--- config.mk ---
export PLATFORM = ihp-sg13g2
export DESIGN_NAME = phase_freq_detector
export DESIGN_NICKNAME = d
export VERILOG_FILES = /design/src/rtl/adpll_pkg.sv /design/src/rtl/edge_sync.sv /design/src/rtl/phase_freq_detector.sv
export SDC_FILE = /design/constraint.sdc
export NUM_CORES = 1
export LEC_CHECK = 0
export ABC_AREA = 1
export ABC_CLOCK_PERIOD_IN_PS = 1500
export BUFFER_PORTS_ARGS = -buffer_cell sg13g2_buf_2
export CAP_MARGIN = 10
export CORE_AREA = 24 24 87 90
export DETAILED_ROUTE_END_ITERATION = 8
export DIE_AREA = 0 0 111 114
export PLACE_DENSITY = 0.78
export SYNTH_ARGS = -nofsm -noshare
export SYNTH_HDL_FRONTEND = slang
export SYNTH_SLANG_ARGS = --single-unit
--- constraint.sdc ---
create_clock -name fpga_clk_i -period 1.5 [get_ports fpga_clk_i]
set_input_delay 0.375 -clock fpga_clk_i [delete_from_list [all_inputs] [get_ports fpga_clk_i]]
set_output_delay 0.375 -clock fpga_clk_i [all_outputs]
set_load 0.1 [all_outputs]
--- src/rtl/adpll_pkg.sv ---
// Shared ADPLL definitions: up/down counter instruction codes and detector FSM states.
package adpll_pkg;

  localparam int unsigned LOCK_CNT_W = 8;

  typedef enum logic [1:0] {
    DISABLE    = 2'b00,
    COUNT_UP   = 2'b01,
    COUNT_DOWN = 2'b10
  } count_instr_e;

  typedef enum logic [1:0] {
    IDLE = 2'b00,
    LEAD = 2'b01,
    LAG  = 2'b10
  } pfd_state_e;

endpackage

--- src/rtl/edge_sync.sv ---
// Multi-flop synchronizer for an asynchronous clock input plus rising-edge detect.
module edge_sync #(
  parameter int unsigned SYNC_STAGES = 2
) (
  input  logic fpga_clk_i,
  input  logic reset_i,
  input  logic async_i,
  output logic rise_c
);

  logic [SYNC_STAGES-1:0] sync_q;
  logic                   hist_q;

  always_ff @(posedge fpga_clk_i or posedge reset_i) begin
    if (reset_i) begin
      sync_q <= '0;
      hist_q <= 1'b0;
    end else begin
      sync_q <= {sync_q[SYNC_STAGES-2:0], async_i};
      hist_q <= sync_q[SYNC_STAGES-1];
    end
  end

  assign rise_c = sync_q[SYNC_STAGES-1] & ~hist_q;

endmodule

--- src/rtl/phase_freq_detector.sv ---
// Digital PFD for the ADPLL: emits up/down count instructions, flags cycle slips
// and reports lock from the width of consecutive phase-error pulses.
module phase_freq_detector
  import adpll_pkg::*;
#(
  parameter int unsigned SYNC_STAGES = 2,
  parameter int unsigned WIDTH_CNT   = 8,
  parameter int unsigned LOCK_TOL    = 2,
  parameter int unsigned LOCK_CYCLES = 16
) (
  input  logic       fpga_clk_i,
  input  logic       reset_i,
  input  logic       enable_i,
  input  logic       ref_clk_i,
  input  logic       fb_clk_i,
  output logic [1:0] count_instr_o,
  output logic       slip_o,
  output logic       lock_o
);

  pfd_state_e            state_q, state_d;
  logic [WIDTH_CNT-1:0]  width_q, width_d, width_inc_c;
  logic [LOCK_CNT_W-1:0] lock_cnt_q, lock_cnt_d, lock_inc_c;
  logic                  ref_rise_c, fb_rise_c;
  logic                  slip_c, cmp_done_c, cmp_pass_c;

  edge_sync #(.SYNC_STAGES(SYNC_STAGES)) u_ref_sync (
    .fpga_clk_i (fpga_clk_i),
    .reset_i    (reset_i),
    .async_i    (ref_clk_i),
    .rise_c     (ref_rise_c)
  );

  edge_sync #(.SYNC_STAGES(SYNC_STAGES)) u_fb_sync (
    .fpga_clk_i (fpga_clk_i),
    .reset_i    (reset_i),
    .async_i    (fb_clk_i),
    .rise_c     (fb_rise_c)
  );

  // Saturating increments: pulse width never wraps, lock count parks at LOCK_CYCLES.
  assign width_inc_c = (&width_q) ? width_q : width_q + WIDTH_CNT'(1);
  assign lock_inc_c  = (lock_cnt_q >= LOCK_CNT_W'(LOCK_CYCLES)) ? LOCK_CNT_W'(LOCK_CYCLES)
                                                                 : lock_cnt_q + LOCK_CNT_W'(1);

  always_comb begin
    state_d    = state_q;
    width_d    = width_q;
    lock_cnt_d = lock_cnt_q;
    slip_c     = 1'b0;
    cmp_done_c = 1'b0;
    cmp_pass_c = 1'b0;
    if (!enable_i) begin
      state_d    = IDLE;
      width_d    = '0;
      lock_cnt_d = '0;
    end else begin
      case (state_q)
        IDLE: begin
          if (ref_rise_c && !fb_rise_c) begin
            state_d = LEAD;
            width_d = WIDTH_CNT'(1);
          end else if (fb_rise_c && !ref_rise_c) begin
            state_d = LAG;
            width_d = WIDTH_CNT'(1);
          end else if (ref_rise_c && fb_rise_c) begin
            cmp_done_c = 1'b1;
            cmp_pass_c = 1'b1;
          end
        end
        LEAD: begin
          if (fb_rise_c) begin
            state_d    = IDLE;
            cmp_done_c = 1'b1;
            cmp_pass_c = (width_q <= WIDTH_CNT'(LOCK_TOL));
          end else begin
            width_d = width_inc_c;
            slip_c  = ref_rise_c;
          end
        end
        LAG: begin
          if (ref_rise_c) begin
            state_d    = IDLE;
            cmp_done_c = 1'b1;
            cmp_pass_c = (width_q <= WIDTH_CNT'(LOCK_TOL));
          end else begin
            width_d = width_inc_c;
            slip_c  = fb_rise_c;
          end
        end
        default: state_d = IDLE;
      endcase
      if (slip_c) begin
        lock_cnt_d = '0;
      end else if (cmp_done_c) begin
        lock_cnt_d = cmp_pass_c ? lock_inc_c : '0;
      end
    end
  end

  always_ff @(posedge fpga_clk_i or posedge reset_i) begin
    if (reset_i) begin
      state_q    <= IDLE;
      width_q    <= '0;
      lock_cnt_q <= '0;
      slip_o     <= 1'b0;
      lock_o     <= 1'b0;
    end else begin
      state_q    <= state_d;
      width_q    <= width_d;
      lock_cnt_q <= lock_cnt_d;
      slip_o     <= slip_c;
      lock_o     <= enable_i && (lock_cnt_q == LOCK_CNT_W'(LOCK_CYCLES));
    end
  end

  // Instruction is a pure decode of the state register, so it clears with async reset.
  always_comb begin
    count_instr_o = DISABLE;
    case (state_q)
      LEAD:    count_instr_o = COUNT_UP;
      LAG:     count_instr_o = COUNT_DOWN;
      default: count_instr_o = DISABLE;
    endcase
  end

endmodule

Word-level counts from Yosys, hierarchy flattened

Index checks and enable logic that the tools add are counted.

Memories: 0
Word-level logic and storage cells: 72
Output and inout bits: 4
RAM bits: 0
Bits in registers: 26
Latch bits: 0
ROM bits: 0
Input port bits: 5

Equal/unequal tests: 10
Bitwise operators: 4
Add/sub/neg operators: 2
Muxes and demuxes: 35
Multipliers: 0
Reductions and logical operators: 10
Shift-type cells: 0
Divide/modulo/power cells: 0
$lt $le $gt $ge: 2

Operators with widths:

| operator                                                                 | count |
|---|---|
| 8-bit two-way mux                                                        | 11 |
| 8-bit case mux with 3 select lines                                       | 1 |
| 8-bit by 1-bit adder with 8-bit output (second input constant)           | 2 |
| 1-bit two-way mux                                                        | 13 |
| 3-bit inequality test (second input constant)                            | 4 |
| 2-bit two-way mux                                                        | 5 |
| 8-bit by 5-bit equality test with 1-bit output (second input constant)   | 1 |
| 8-bit by 5-bit >= comparator with 1-bit output (second input constant)   | 1 |
| 8-bit by 2-bit <= comparator with 1-bit output (second input constant)   | 1 |
| 8-bit AND reduction                                                      | 1 |
| 1-bit case mux with 3 select lines                                       | 2 |
| 2-bit case mux with 3 select lines                                       | 1 |
| 1-bit logical AND                                                        | 4 |
| 4-bit by 1-bit inequality test with 1-bit output (second input constant) | 1 |
| 4-bit inequality test (second input constant)                            | 1 |
| 2-bit case mux with 2 select lines                                       | 1 |
| 4-bit AND reduction                                                      | 1 |
| 3-bit by 1-bit inequality test with 1-bit output (second input constant) | 1 |
| 3-bit AND reduction                                                      | 1 |
| 1-bit AND                                                                | 2 |
| 2-bit by 1-bit equality test with 1-bit output (second input constant)   | 1 |
| 2-bit equality test (second input constant)                              | 1 |
| 1-bit logical NOT                                                        | 2 |
| 2-bit logical NOT                                                        | 1 |
| 2 further kinds                                                          | 3 |

Longest topological paths before layout

Gate-level depths: netlist of run 1.

Depth in word-level cells: 12
Depth in mapped cells: 9

By module

A second synthesis of run 1 with hierarchy kept.

Cell total of the unflattened synthesis: 151
Area total of the unflattened synthesis: 2180.9 um^2

Modules (own cells, without submodules):

| module              | cells each | area an instance (um^2) | times used |
|---|---|---|---|
| phase_freq_detector | 139        | 1839.8                  | 1 |
| edge_sync           | 6          | 170.6                   | 2 |

Worst setup path after synthesis of run 1

OpenSTA, ideal clock, no wires.

Kind: reg2reg
Start: register state_q[0]
End: register state_q[0]
Required time: 1.371 ns
Path slack: 0.087 ns
Stages on the path, launching flop included: 7
Buffers on the path: 0
Period minus slack after synthesis: 1.413 ns
Setup time: 0.129 ns
Arrival time: 1.284 ns
Cell sequence: dfrbpq_1 inv_2 nor2_1 nand2_1 o21ai_1 a21oi_1 o21ai_1

Longest elaborated chain between the ends: 3
Elaborated cells between the ends (all ways): 9

Ends and longest elaborated chain:

| what                                                                         | RTL line                   | RTL |
|---|---|---|
| from (decl)                                                                  | phase_freq_detector.sv:21  | `pfd_state_e state_q, state_d;` |
| from (signal assigned)                                                       | phase_freq_detector.sv:109 | `state_q <= state_d;` |
| 2-bit by 1-bit equality test with 1-bit output, or another cell as far along | phase_freq_detector.sv:58  | `case (state_q)` |
| 3-bit inequality test (no source line), or another cell as far along         | -                          |  |
| 3-bit AND reduction (no source line) or 2-bit two-way mux (tied branches)    | -                          |  |

Parallel ways exist; a longest one is shown, timed or not.
A chain may end at the register's enable or synchronous reset.

Final worst setup path of run 1

Start: register state_q[1]
End: register width_q[5]

Longest elaborated chain between the ends: 3
Elaborated cells between the ends (all ways): 10

Ends and longest elaborated chain:

| what                                                                                            | RTL line                   | RTL |
|---|---|---|
| 2-bit equality test, or another cell as far along                                               | phase_freq_detector.sv:58  |  |
| 4-bit by 1-bit inequality test with 1-bit output (no source line), or another cell as far along | -                          |  |
| 4-bit AND reduction (no source line) or 8-bit two-way mux (tied branches)                       | -                          |  |
| to (signal assigned)                                                                            | phase_freq_detector.sv:110 | `width_q <= width_d;` |
| to (decl)                                                                                       | phase_freq_detector.sv:22  | `logic [WIDTH_CNT-1:0] width_q, width_d, width_inc_c;` |

Parallel ways exist; a longest one is shown, timed or not.

==> flow_summary_export.csv, run 1 <==
group,metric,value,unit
synthesis,syn_area_per_cell,14.2,um2
finish,stdcell_count,170,
timing,max_freq,778,MHz
floorplanning,fp.dieW,111,um
cts,cts_tree,"built",
cts,numCtsBuffers,5,
finish,nets,176,
grt,antenna_found_initial,0,
floorplanning,die_h,114,um
grt,grt_pass1_wl,5.54,mm
setup_path,crit_fanout,8,
detailed_routing,ant_nets,0,
power_and_ir_drop,cellPowerDensity,569,nW/um2
cts,ctsHoldBuffers,0,
synthesis,yosysWarnings,1,
place,dp_cells,164,
detailed_routing,viasPerCell,5.99,
detailed_routing,via_count,1018,
detailed_routing,wl_per_cell,19.3,um
finish,drive_above_1_share,0.118,
cts,clock_latency,0.20,ns
synthesis,yosysSeqAreaShare,0.518,
setup_path,cp-end-kind,"flop",
grt,grt_use_metal3,0.0676,
synthesis,yosysTopAreaCell,"dfrbpq_1",
timing,rsz0062_at_grt,"false",
timing,maxSlewViolCount,0,
timing,relSlewSlack,0.901,
timing,hold_viol,0,
cts,cts_max_level,2,
place,dp_hpwl,2.56,mm
floorplanning,design.die.area,12700,um2
status,status,"completed",
synthesis,yosysUniqueCellTypes,21,
place,postPlaceCellArea,2260,um2
cts,postCtsSetupRepairBufs,0,
timing,drv_fanout,0,
power_and_ir_drop,p_leak,104,nW
grt,grt_pass1_vias,994,
grt,use_metal2,0.0976,
grt,track_usage,0.0403,
power_and_ir_drop,total_power,1.32,mW
floorplanning,taps,0,
cts,clock_path_buffers,2,
grt,grt_max_degree,9,
power_and_ir_drop,ir_worst_vdd,9.48,mV
synthesis,yosysTopAreaCellShare,0.518,
job,max_cap_viol_count,0,
finish,syn_to_final_growth,6.34,%
synthesis,ys_ff_latch,23,
cts,root_buffer,"buf_2",
hold_path,worst_hold_path_type,"flop to flop",
setup_path,startpoint_type,"flop",
detailed_routing,drt_iter0_drc,82,
timing,tightest_slew,0.248,ns
detailed_routing,drt_pass1_iterations,4,
cts,cts_resized,0,
detailed_routing,drc,0,
timing,skew,0.0134,ns
synthesis,syn_area,2180,um2
place,place_congestion,0.493,
timing,final.setup.tns,0,ns
timing,setup_violations,0,
synthesis,yosys-top-cells-area,"dfrbpq_1 52%, nand2_1 14%, nor2_1 6.3%",
finish,final_area,2310,um2
synthesis,synth_fp_nets,158,
grt,metal4_usage,0,
timing,min_period,1.29,ns
setup_path,cp.arrival,1.37,ns
floorplanning,fp-row-count,16,
finish,fin_util,0.608,
cts,clkSlewWorstSetupHoldPaths,0.07,ns
floorplanning,start_util,0.572,
finish,diodes,0,
grt,gr-total-overflow,0,
cts,clkSinkCount,23,
finish,fill_cells,194,
setup_path,path_class,"flop to flop",
floorplanning,ios,9,
grt,grt-busiest-layer,"Metal2",
timing,min_period_over_period,0.857,
floorplanning,coreArea,3800,um2
place,port_buffers,8,
detailed_routing,wl,3.29,mm
setup_path,required,1.58,ns
synthesis,synthCells,153,
-- cell families (layout without fill, tap and decap cells) --
logic type	count (synthesis)	count (layout)	share of synthesized area
compound gates	12	12	0.0534
xor+xnor	3	3	0.0200
buf+inv	19	36	0.0525
flops	23	23	0.518
simple gates	96	96	0.356
-- per-stage QoR --
stage          setup WS [ns]  hold WS [ns]
2_1_floorplan         0.0874         0.184
6_report               0.214         0.202
5_1_grt               0.0804         0.206
4_1_cts                0.219         0.203
3_5_place_dp           0.229         0.186
3_3_place_gp           0.278         0.184
-- registers in the layout, indices dropped and copies added, names as in the netlist --
signal	flops
u_ref_sync.hist_q	1
u_ref_sync.sync_q	2
u_fb_sync.sync_q	2
state_q	2
lock_cnt_q	5
lock_o	1
slip_o	1
width_q	8
u_fb_sync.hist_q	1
-- report_power, final --
group | internal (mW) | switching, mW
Clock | 0.0686 | 0.121
Sequential | 0.871 | 0.0248
Combinational | 0.0671 | 0.165
-- critical path, stage by stage, from the launching register on --
cell	delay, ns
dfrbpq_1	0.25
xor2_1	0.20
nand2_2	0.16
nor2_2	0.07
nand3_1	0.24
nand2_2	0.14
nand2_1	0.07
nand2_1	0.05
-- layout by cell type, fill, tap and decap left out, types with 2 or more instances in the layout --
cell type / netlist / layout
buf_2: 0 / 13
nor2_1: 19 / 19
dfrbpq_1: 23 / 23
nor3_1: 8 / 8
xor2_1: 2 / 2
inv_1: 17 / 18
a21oi_1: 5 / 5
nand3_1: 15 / 15
nor2b_1: 2 / 2
nand2_1: 43 / 43
nand2_2: 2 / 2
buf_1: 0 / 4
nand2b_1: 2 / 2
o21ai_1: 5 / 5
nor2_2: 2 / 2
-- worst paths after layout --
check,start,to,slack [ns],depth (start not counted)
setup / recovery,state_q[1],width_q[5],0.21,7
hold / removal,u_ref_sync.sync_q[0],u_ref_sync.sync_q[1],0.20,0
setup reg to reg,state_q[1],width_q[5],0.21,7
hold reg to reg,u_ref_sync.sync_q[0],u_ref_sync.sync_q[1],0.20,0
max in group asynchronous,reset_i,width_q[5],0.70,3
min in group asynchronous,reset_i,u_fb_sync.sync_q[0],0.50,2
-- cell usage after synthesis --
library cell   n
a21oi_1        5
a21oi_2        1
a22oi_1        1
and3_1         1
buf_4          1
dfrbpq_1      23
inv_1         17
inv_2          1
nand2_1       43
nand2_2        2
nand2b_1       2
nand3_1       15
nand4_1        1
nor2_1        19
nor2_2         2
nor2b_1        2
nor2b_2        1
nor3_1         8
o21ai_1        5
xnor2_1        1
xor2_1         2
-- area by class of cell --
type,instances,area (um2),area share
sequential,23,1130,0.487
multi-input combinational,111,934,0.404
timing repair buffer,12,102,0.0439
inverter,18,99.8,0.0431
clock buffer,5,45.4,0.0196
clock inverter,1,5.44,0.00235
-- metal layers --
layer / wire (um) / up-vias / part of all wire
Metal1: - / 538 / -
Metal2: 1590 / 440 / 0.48
Metal3: 1500 / 38 / 0.45
Metal4: 186 / 2 / 0.057
Metal5: 16 / - / 0.0049
(Power assumes the default switching activity.)
==> run 2: changes to the inputs <==
Settings changed: ABC_AREA 1 to unset, PLACE_DENSITY 0.78 to 0.76.
==> run 2 against run 1 <==
Synthesized cell count down 19%. Die area unchanged. Hold slack about the same. Global-route usage down 0.31 points. Clock power about the same. Design area down 4.3%. Largest power group unchanged.
==> flow_summary_export.csv, run 2 <==
group,metric,value,unit
grt,antenna_found_initial,0,
synthesis,yosysMostFrequentCell,"dfrbpq_1",
grt,grt_pass1_wl,5.31,mm
finish,syn_to_final_growth,5.26,%
synthesis,syn_area,2100,um2
timing,relSlewSlack,0.860,
timing,max_freq,746,MHz
status,status,"completed",
synthesis,ys_ff_latch,23,
timing,setup_violations,0,
floorplanning,coreArea,3800,um2
floorplanning,die_h,114,um
grt,grt_max_degree,9,
synthesis,ys_top_cells_by_count,"23 x dfrbpq_1, 21 x o21ai_1, 10 x a21oi_1, 10 x inv_1",
setup_path,required,1.57,ns
synthesis,syn_area_per_cell,17.0,um2
place,dp_hpwl,2.42,mm
synthesis,yosysUniqueCellTypes,28,
cts,cts_tree,"built",
timing,tightest_slew,0.350,ns
detailed_routing,via_count,927,
synthesis,synth_fp_nets,129,
floorplanning,design.die.area,12700,um2
timing,rsz0062_at_grt,"false",
cts,postCtsSetupRepairBufs,0,
setup_path,cp-end-kind,"flop",
synthesis,yosys-top-cells-area,"dfrbpq_1 54%, o21ai_1 9.1%, a21oi_1 4.3%",
place,port_buffers,8,
floorplanning,start_util,0.553,
timing,maxSlewViolCount,0,
timing,min_period_over_period,0.894,
floorplanning,fp.dieW,111,um
detailed_routing,drc,0,
detailed_routing,ant_nets,0,
synthesis,synth_xor_xnor_area_share,0.00690,
cts,clkSlewWorstSetupHoldPaths,0.07,ns
hold_path,worst_hold_path_type,"flop to flop",
setup_path,cp.arrival,1.41,ns
cts,numCtsBuffers,5,
cts,ctsHoldBuffers,0,
cts,clock_latency,0.19,ns
hold_path,worstHoldStart,"u_fb_sync.sync_q[0]",
detailed_routing,viasPerCell,6.67,
synthesis,synth_flop_cell,"dfrbpq_1",
timing,min_period,1.34,ns
synthesis,synth_compound_area_frac,0.169,
timing,final.setup.tns,0,ns
power_and_ir_drop,p_leak,110,nW
grt,grt_pass1_vias,958,
synthesis,yosys.area_share.simple,0.217,
setup_path,startpoint_type,"flop",
synthesis,synth_comb_area_leader,"simple AND/OR/NAND/NOR gates",
power_and_ir_drop,total_power,1.14,mW
setup_path,r2r_start,"state_q[1]",
cts,root_buffer,"buf_2",
timing,drv_fanout,0,
synthesis,yosysSeqAreaShare,0.536,
floorplanning,taps,0,
power_and_ir_drop,ir_worst_vdd,6.67,mV
finish,drive_above_1_share,0.129,
synthesis,yosysTopAreaCellShare,0.536,
synthesis,synthCells,124,
detailed_routing,wl_per_cell,22.6,um
synthesis,synth_mux_area_frac,0.0181,
cts,clkSinkCount,23,
finish,nets,145,
timing,hold_viol,0,
finish,largest_reg_flops,8,
detailed_routing,drt_iter0_drc,41,
place,place_congestion,0.491,
synthesis,yosysTopAreaCell,"dfrbpq_1",
synthesis,yosysWarnings,1,
cts,cts_max_level,2,
setup_path,crit_fanout,7,
finish,top_register,"width_q",
grt,gr-total-overflow,0,
floorplanning,ios,9,
detailed_routing,drt_pass1_iterations,4,
finish,largest_registers,"width_q x8, lock_cnt_q x5",
setup_path,path_class,"flop to flop",
job,max_cap_viol_count,0,
finish,diodes,0,
power_and_ir_drop,cellPowerDensity,514,nW/um2
setup_path,startpoint,"state_q[1]",
grt,track_usage,0.0372,
detailed_routing,wl,3.14,mm
floorplanning,fp-row-count,16,
timing,skew,0.00592,ns
finish,layout_commonest_cell,"dfrbpq_1",
cts,clock_path_buffers,2,
finish,layout_common_cells,"23 x dfrbpq_1, 21 x o21ai_1, 13 x buf_2",
cts,cts_resized,0,
run 2: report_power, final:
| group | switching, mW | total, mW | internal (mW) |
|---|---|---|---|
| clock | 0.117 | 0.186 | 0.0686 |
| sequential | 0.0163 | 0.860 | 0.843 |
| combinational | 0.0603 | 0.0933 | 0.0330 |
| total | 0.194 | 1.14 | 0.945 |
run 2: kinds of logic (layout without fill, tap and decap cells):
group	count (synthesis)	after routing
muxes	2	2
buffers and inverters	13	28
and+or+nand+nor	48	48
AOI/OAI and AO/OA	37	37
DFF	23	23
xor gates and xnor gates	1	1
run 2: final cells by class:
type	instances	area [um2]
inverters	11	72.6
repair buffers	11	94.3
clock buffers	5	45.4
flip-flops and latches	23	1130
multi-input cells	88	869
fillers	201	1590
clock inverters	1	5.44
run 2: final timing paths:
kind                                        end  slack [ns]  depth (start not counted)
max                                  width_q[2]        0.16                          4
min                         u_fb_sync.sync_q[1]        0.20                          0
max reg2reg                          width_q[2]        0.16                          4
min reg2reg                 u_fb_sync.sync_q[1]        0.20                          0
max in group asynchronous            width_q[2]        0.68                          3
min in group asynchronous  u_ref_sync.sync_q[0]        0.51                          2
run 2: worst max-delay path: stages (launching register included):
cell and delay (ns):
dfrbpq_1 0.27, xor2_1 0.24, nand4_1 0.37, nand3_1 0.24, o21ai_1 0.10
run 2: metrics by stage:
stage	instances	hold WS (ns)	instance area (um2)	utilization	worst slack (ns)
after floorplan	124	0.184	2110	-	0.112
after global placement	133	0.184	2160	0.569	0.229
after detailed placement	133	0.184	2160	0.569	0.189
after CTS	139	0.203	2210	0.582	0.181
after global routing	139	0.211	2210	0.582	0.0359
final	139	0.202	2210	0.582	0.159
run 2: per-layer routing:
metal   wire (um)  share of wire  GRT usage  vias to the layer above
Metal1          -              -          -                      485
Metal2       1500           0.48     0.0837                      426
Metal3       1540           0.49     0.0639                       16
Metal4        104          0.033    0.00424                        0
Metal5          0              0          0                        -
==> run 3: changes to the inputs <==
Settings changed: ABC_CLOCK_PERIOD_IN_PS 1500 to 1400, PLACE_DENSITY 0.76 to unset, PLACE_DENSITY_LB_ADDON set to 0.05.
Clock period 1.5 ns to 1.4 ns, I/O delays scaled along.
==> run 3 against run 2 <==
Setup slack worse by 0.011 ns. Maximum frequency up 7.1%. Clock power up 14%. Core utilization up 0.95 points. Hold slack worse by 0.010 ns. Count of clock-buffer cells in the layout unchanged. Sequential share of layout area down 0.82 points. First-iteration DRC count up 100%. Routed wire length up 7.6%. Clock skew up 0.011 ns. Critical path type unchanged. Largest power group unchanged.
==> flow_summary_export.csv, run 3 (synthesis gave the netlist of run 2 again) <==
group,metric,value,unit
cts,clkSlewWorstSetupHoldPaths,0.08,ns
detailed_routing,wl_metal4,121,um
power_and_ir_drop,comb_power_share,0.084,
setup_path,critical_path.max_stage_delay,0.27,ns
finish,drive_above_1_share,0.133,
setup_path,r2r_start,"state_q[1]",
hold_path,hold-path-endpoint,"u_ref_sync.sync_q[1]",
cts,ctsHoldBuffers,0,
floorplanning,ios,9,
status,status,"completed",
detailed_routing,viasPerCell,6.99,
place,place_congestion,0.488,
timing,skew,0.0165,ns
grt,grt_pass1_vias,950,
setup_path,r2r_setup_slack,0.15,ns
hold_path,whs_path_depth,0,
finish,largest_reg_flops,8,
detailed_routing,drc,0,
floorplanning,start_util,0.553,
floorplanning,taps,0,
power_and_ir_drop,total_power,1.24,mW
power_and_ir_drop,seqPwrFrac,0.744,
floorplanning,fp-row-count,16,
cts,clock_latency,0.21,ns
place,port_buffers,8,
detailed_routing,ant_nets,0,
floorplanning,fp.dieW,111,um
cts,cts_tree,"built",
power_and_ir_drop,ir_worst_vdd,4.48,mV
detailed_routing,wl_metal2,1.49,mm
timing,drv_fanout,0,
grt,grt_max_degree,9,
power_and_ir_drop,intPower,1.01,mW
detailed_routing,drt_iter0_drc,82,
floorplanning,design.die.area,12700,um2
setup_path,cp.arrival,1.32,ns
grt,antenna_found_initial,0,
finish,layout_common_cells,"23 x dfrbpq_1, 21 x o21ai_1, 13 x buf_2",
setup_path,crit_chain,"xor2_1 > nand2_2 > nor2_1 > a22oi_1 > a21oi_1",
setup_path,path_class,"flop to flop",
timing,setup_violations,0,
place,dp_hpwl,2.46,mm
timing,tightest_slew,0.360,ns
timing,max_freq,799,MHz
timing,min_period_over_period,0.895,
timing,hold_viol,0,
hold_path,worstHoldStart,"u_ref_sync.sync_q[0]",
grt,grt_pass1_wl,5.73,mm
grt,gr-total-overflow,0,
setup_path,critical-path-top-delay-family,"simple AND/OR/NAND/NOR gates",
cts,clock_path_buffers,2,
timing,final.setup.tns,0,ns
detailed_routing,drt_pass1_iterations,4,
setup_path,crit_fanout,8,
setup_path,cp-end-kind,"flop",
finish,layout_commonest_cell,"dfrbpq_1",
power_and_ir_drop,p_leak,107,nW
finish,largest_registers,"width_q x8, lock_cnt_q x5",
power_and_ir_drop,switchingPower,223,uW
setup_path,startpoint_type,"flop",
timing,relSlewSlack,0.857,
finish,fin_util,0.592,
job,max_cap_viol_count,0,
power_and_ir_drop,clock_power_share,0.172,
power_and_ir_drop,cellPowerDensity,549,nW/um2
floorplanning,die_h,114,um
setup_path,path_buf_inv,0,
cts,numCtsBuffers,5,
cts,clkSinkCount,23,
hold_path,worst_hold_path_type,"flop to flop",
finish,top_register,"width_q",
timing,setup_ws,0.148,ns
grt,track_usage,0.0410,
power_and_ir_drop,p_sw_frac,0.180,
finish,nets,149,
cts,cts_max_level,2,
detailed_routing,wl,3.38,mm
finish,syn_to_final_growth,6.99,%
floorplanning,coreArea,3800,um2
finish,diodes,0,
cts,postCtsSetupRepairBufs,0,
timing,rsz0062_at_grt,"false",
detailed_routing,wl_per_cell,23.7,um
setup_path,critPathSlowestCell,"dfrbpq_1",
timing,min_period,1.25,ns
setup_path,r2r-end,"lock_cnt_q[2]",
setup_path,rr_worst_depth,5,
place,place_ws,0.129,ns
cts,cts_resized,0,
detailed_routing,via_count,999,
setup_path,required,1.47,ns
cts,root_buffer,"buf_2",
detailed_routing,dr_wl_metal3,1.75,mm
timing,maxSlewViolCount,0,
## run 3: cell types whose count changed in the layout (fill, tap and decap cells not counted), sizes merged
cell	previous run	this run
buf	16	20
## run 3: area by class of cell
cell class,instances,area (um2)
timing repair buffer,15,131
multi-input combinational,88,869
clock inverter,1,5.44
fill,206,1550
clock buffer,5,45.4
sequential,23,1130
inverter,11,72.6
## run 3: how the worst max path moves through the flow
stage          slack (ns)  depth (start not counted)         startpoint             to
6_report             0.15                          5         state_q[1]  lock_cnt_q[2]
4_1_cts              0.08                          5  u_ref_sync.hist_q     width_q[4]
3_5_place_dp         0.13                          5  u_ref_sync.hist_q     width_q[5]
5_1_grt             0.002                          5         state_q[1]  lock_cnt_q[4]
2_1_floorplan        0.01                          5         state_q[1]  lock_cnt_q[0]
3_3_place_gp         0.18                          5         state_q[1]  lock_cnt_q[0]
## run 3: routing by layer
| metal | vias to the layer above | part of all wire | GRT usage |
|---|---|---|---|
| Metal5 | - | 0.0077 | 0 |
| Metal4 | 6 | 0.036 | 0.000771 |
| Metal3 | 45 | 0.52 | 0.0719 |
| Metal2 | 454 | 0.44 | 0.0941 |
| Metal1 | 494 | - | - |
## run 3: metrics by stage
step	hold slack (ns)	area, um2	cells
floorplan	0.184	2110	124
global placement	0.184	2180	136
detailed placement	0.186	2180	136
CTS	0.204	2240	142
global route	0.198	2250	143
finish	0.192	2250	143
## run 3: power by group through the flow
stage | registers [mW] | clock network, mW | logic [mW]
5_1_grt | 0.920 | 0.246 | 0.114
4_1_cts | 0.920 | 0.215 | 0.101
2_1_floorplan | 0.932 | 0 | 0.0810
3_3_place_gp | 0.936 | 0 | 0.0983
3_5_place_dp | 0.937 | 0 | 0.100
6_report | 0.920 | 0.212 | 0.104
## run 3: worst reg2reg max path: cells and delay by family, from the launching register on
| family | cells | stage delay (ns) |
|---|---|---|
| flip-flops | 1 | 0.27 |
| AND/OR/NAND/NOR | 2 | 0.33 |
| XOR/XNOR | 1 | 0.25 |
| AO/OA/AOI/OAI | 2 | 0.28 |
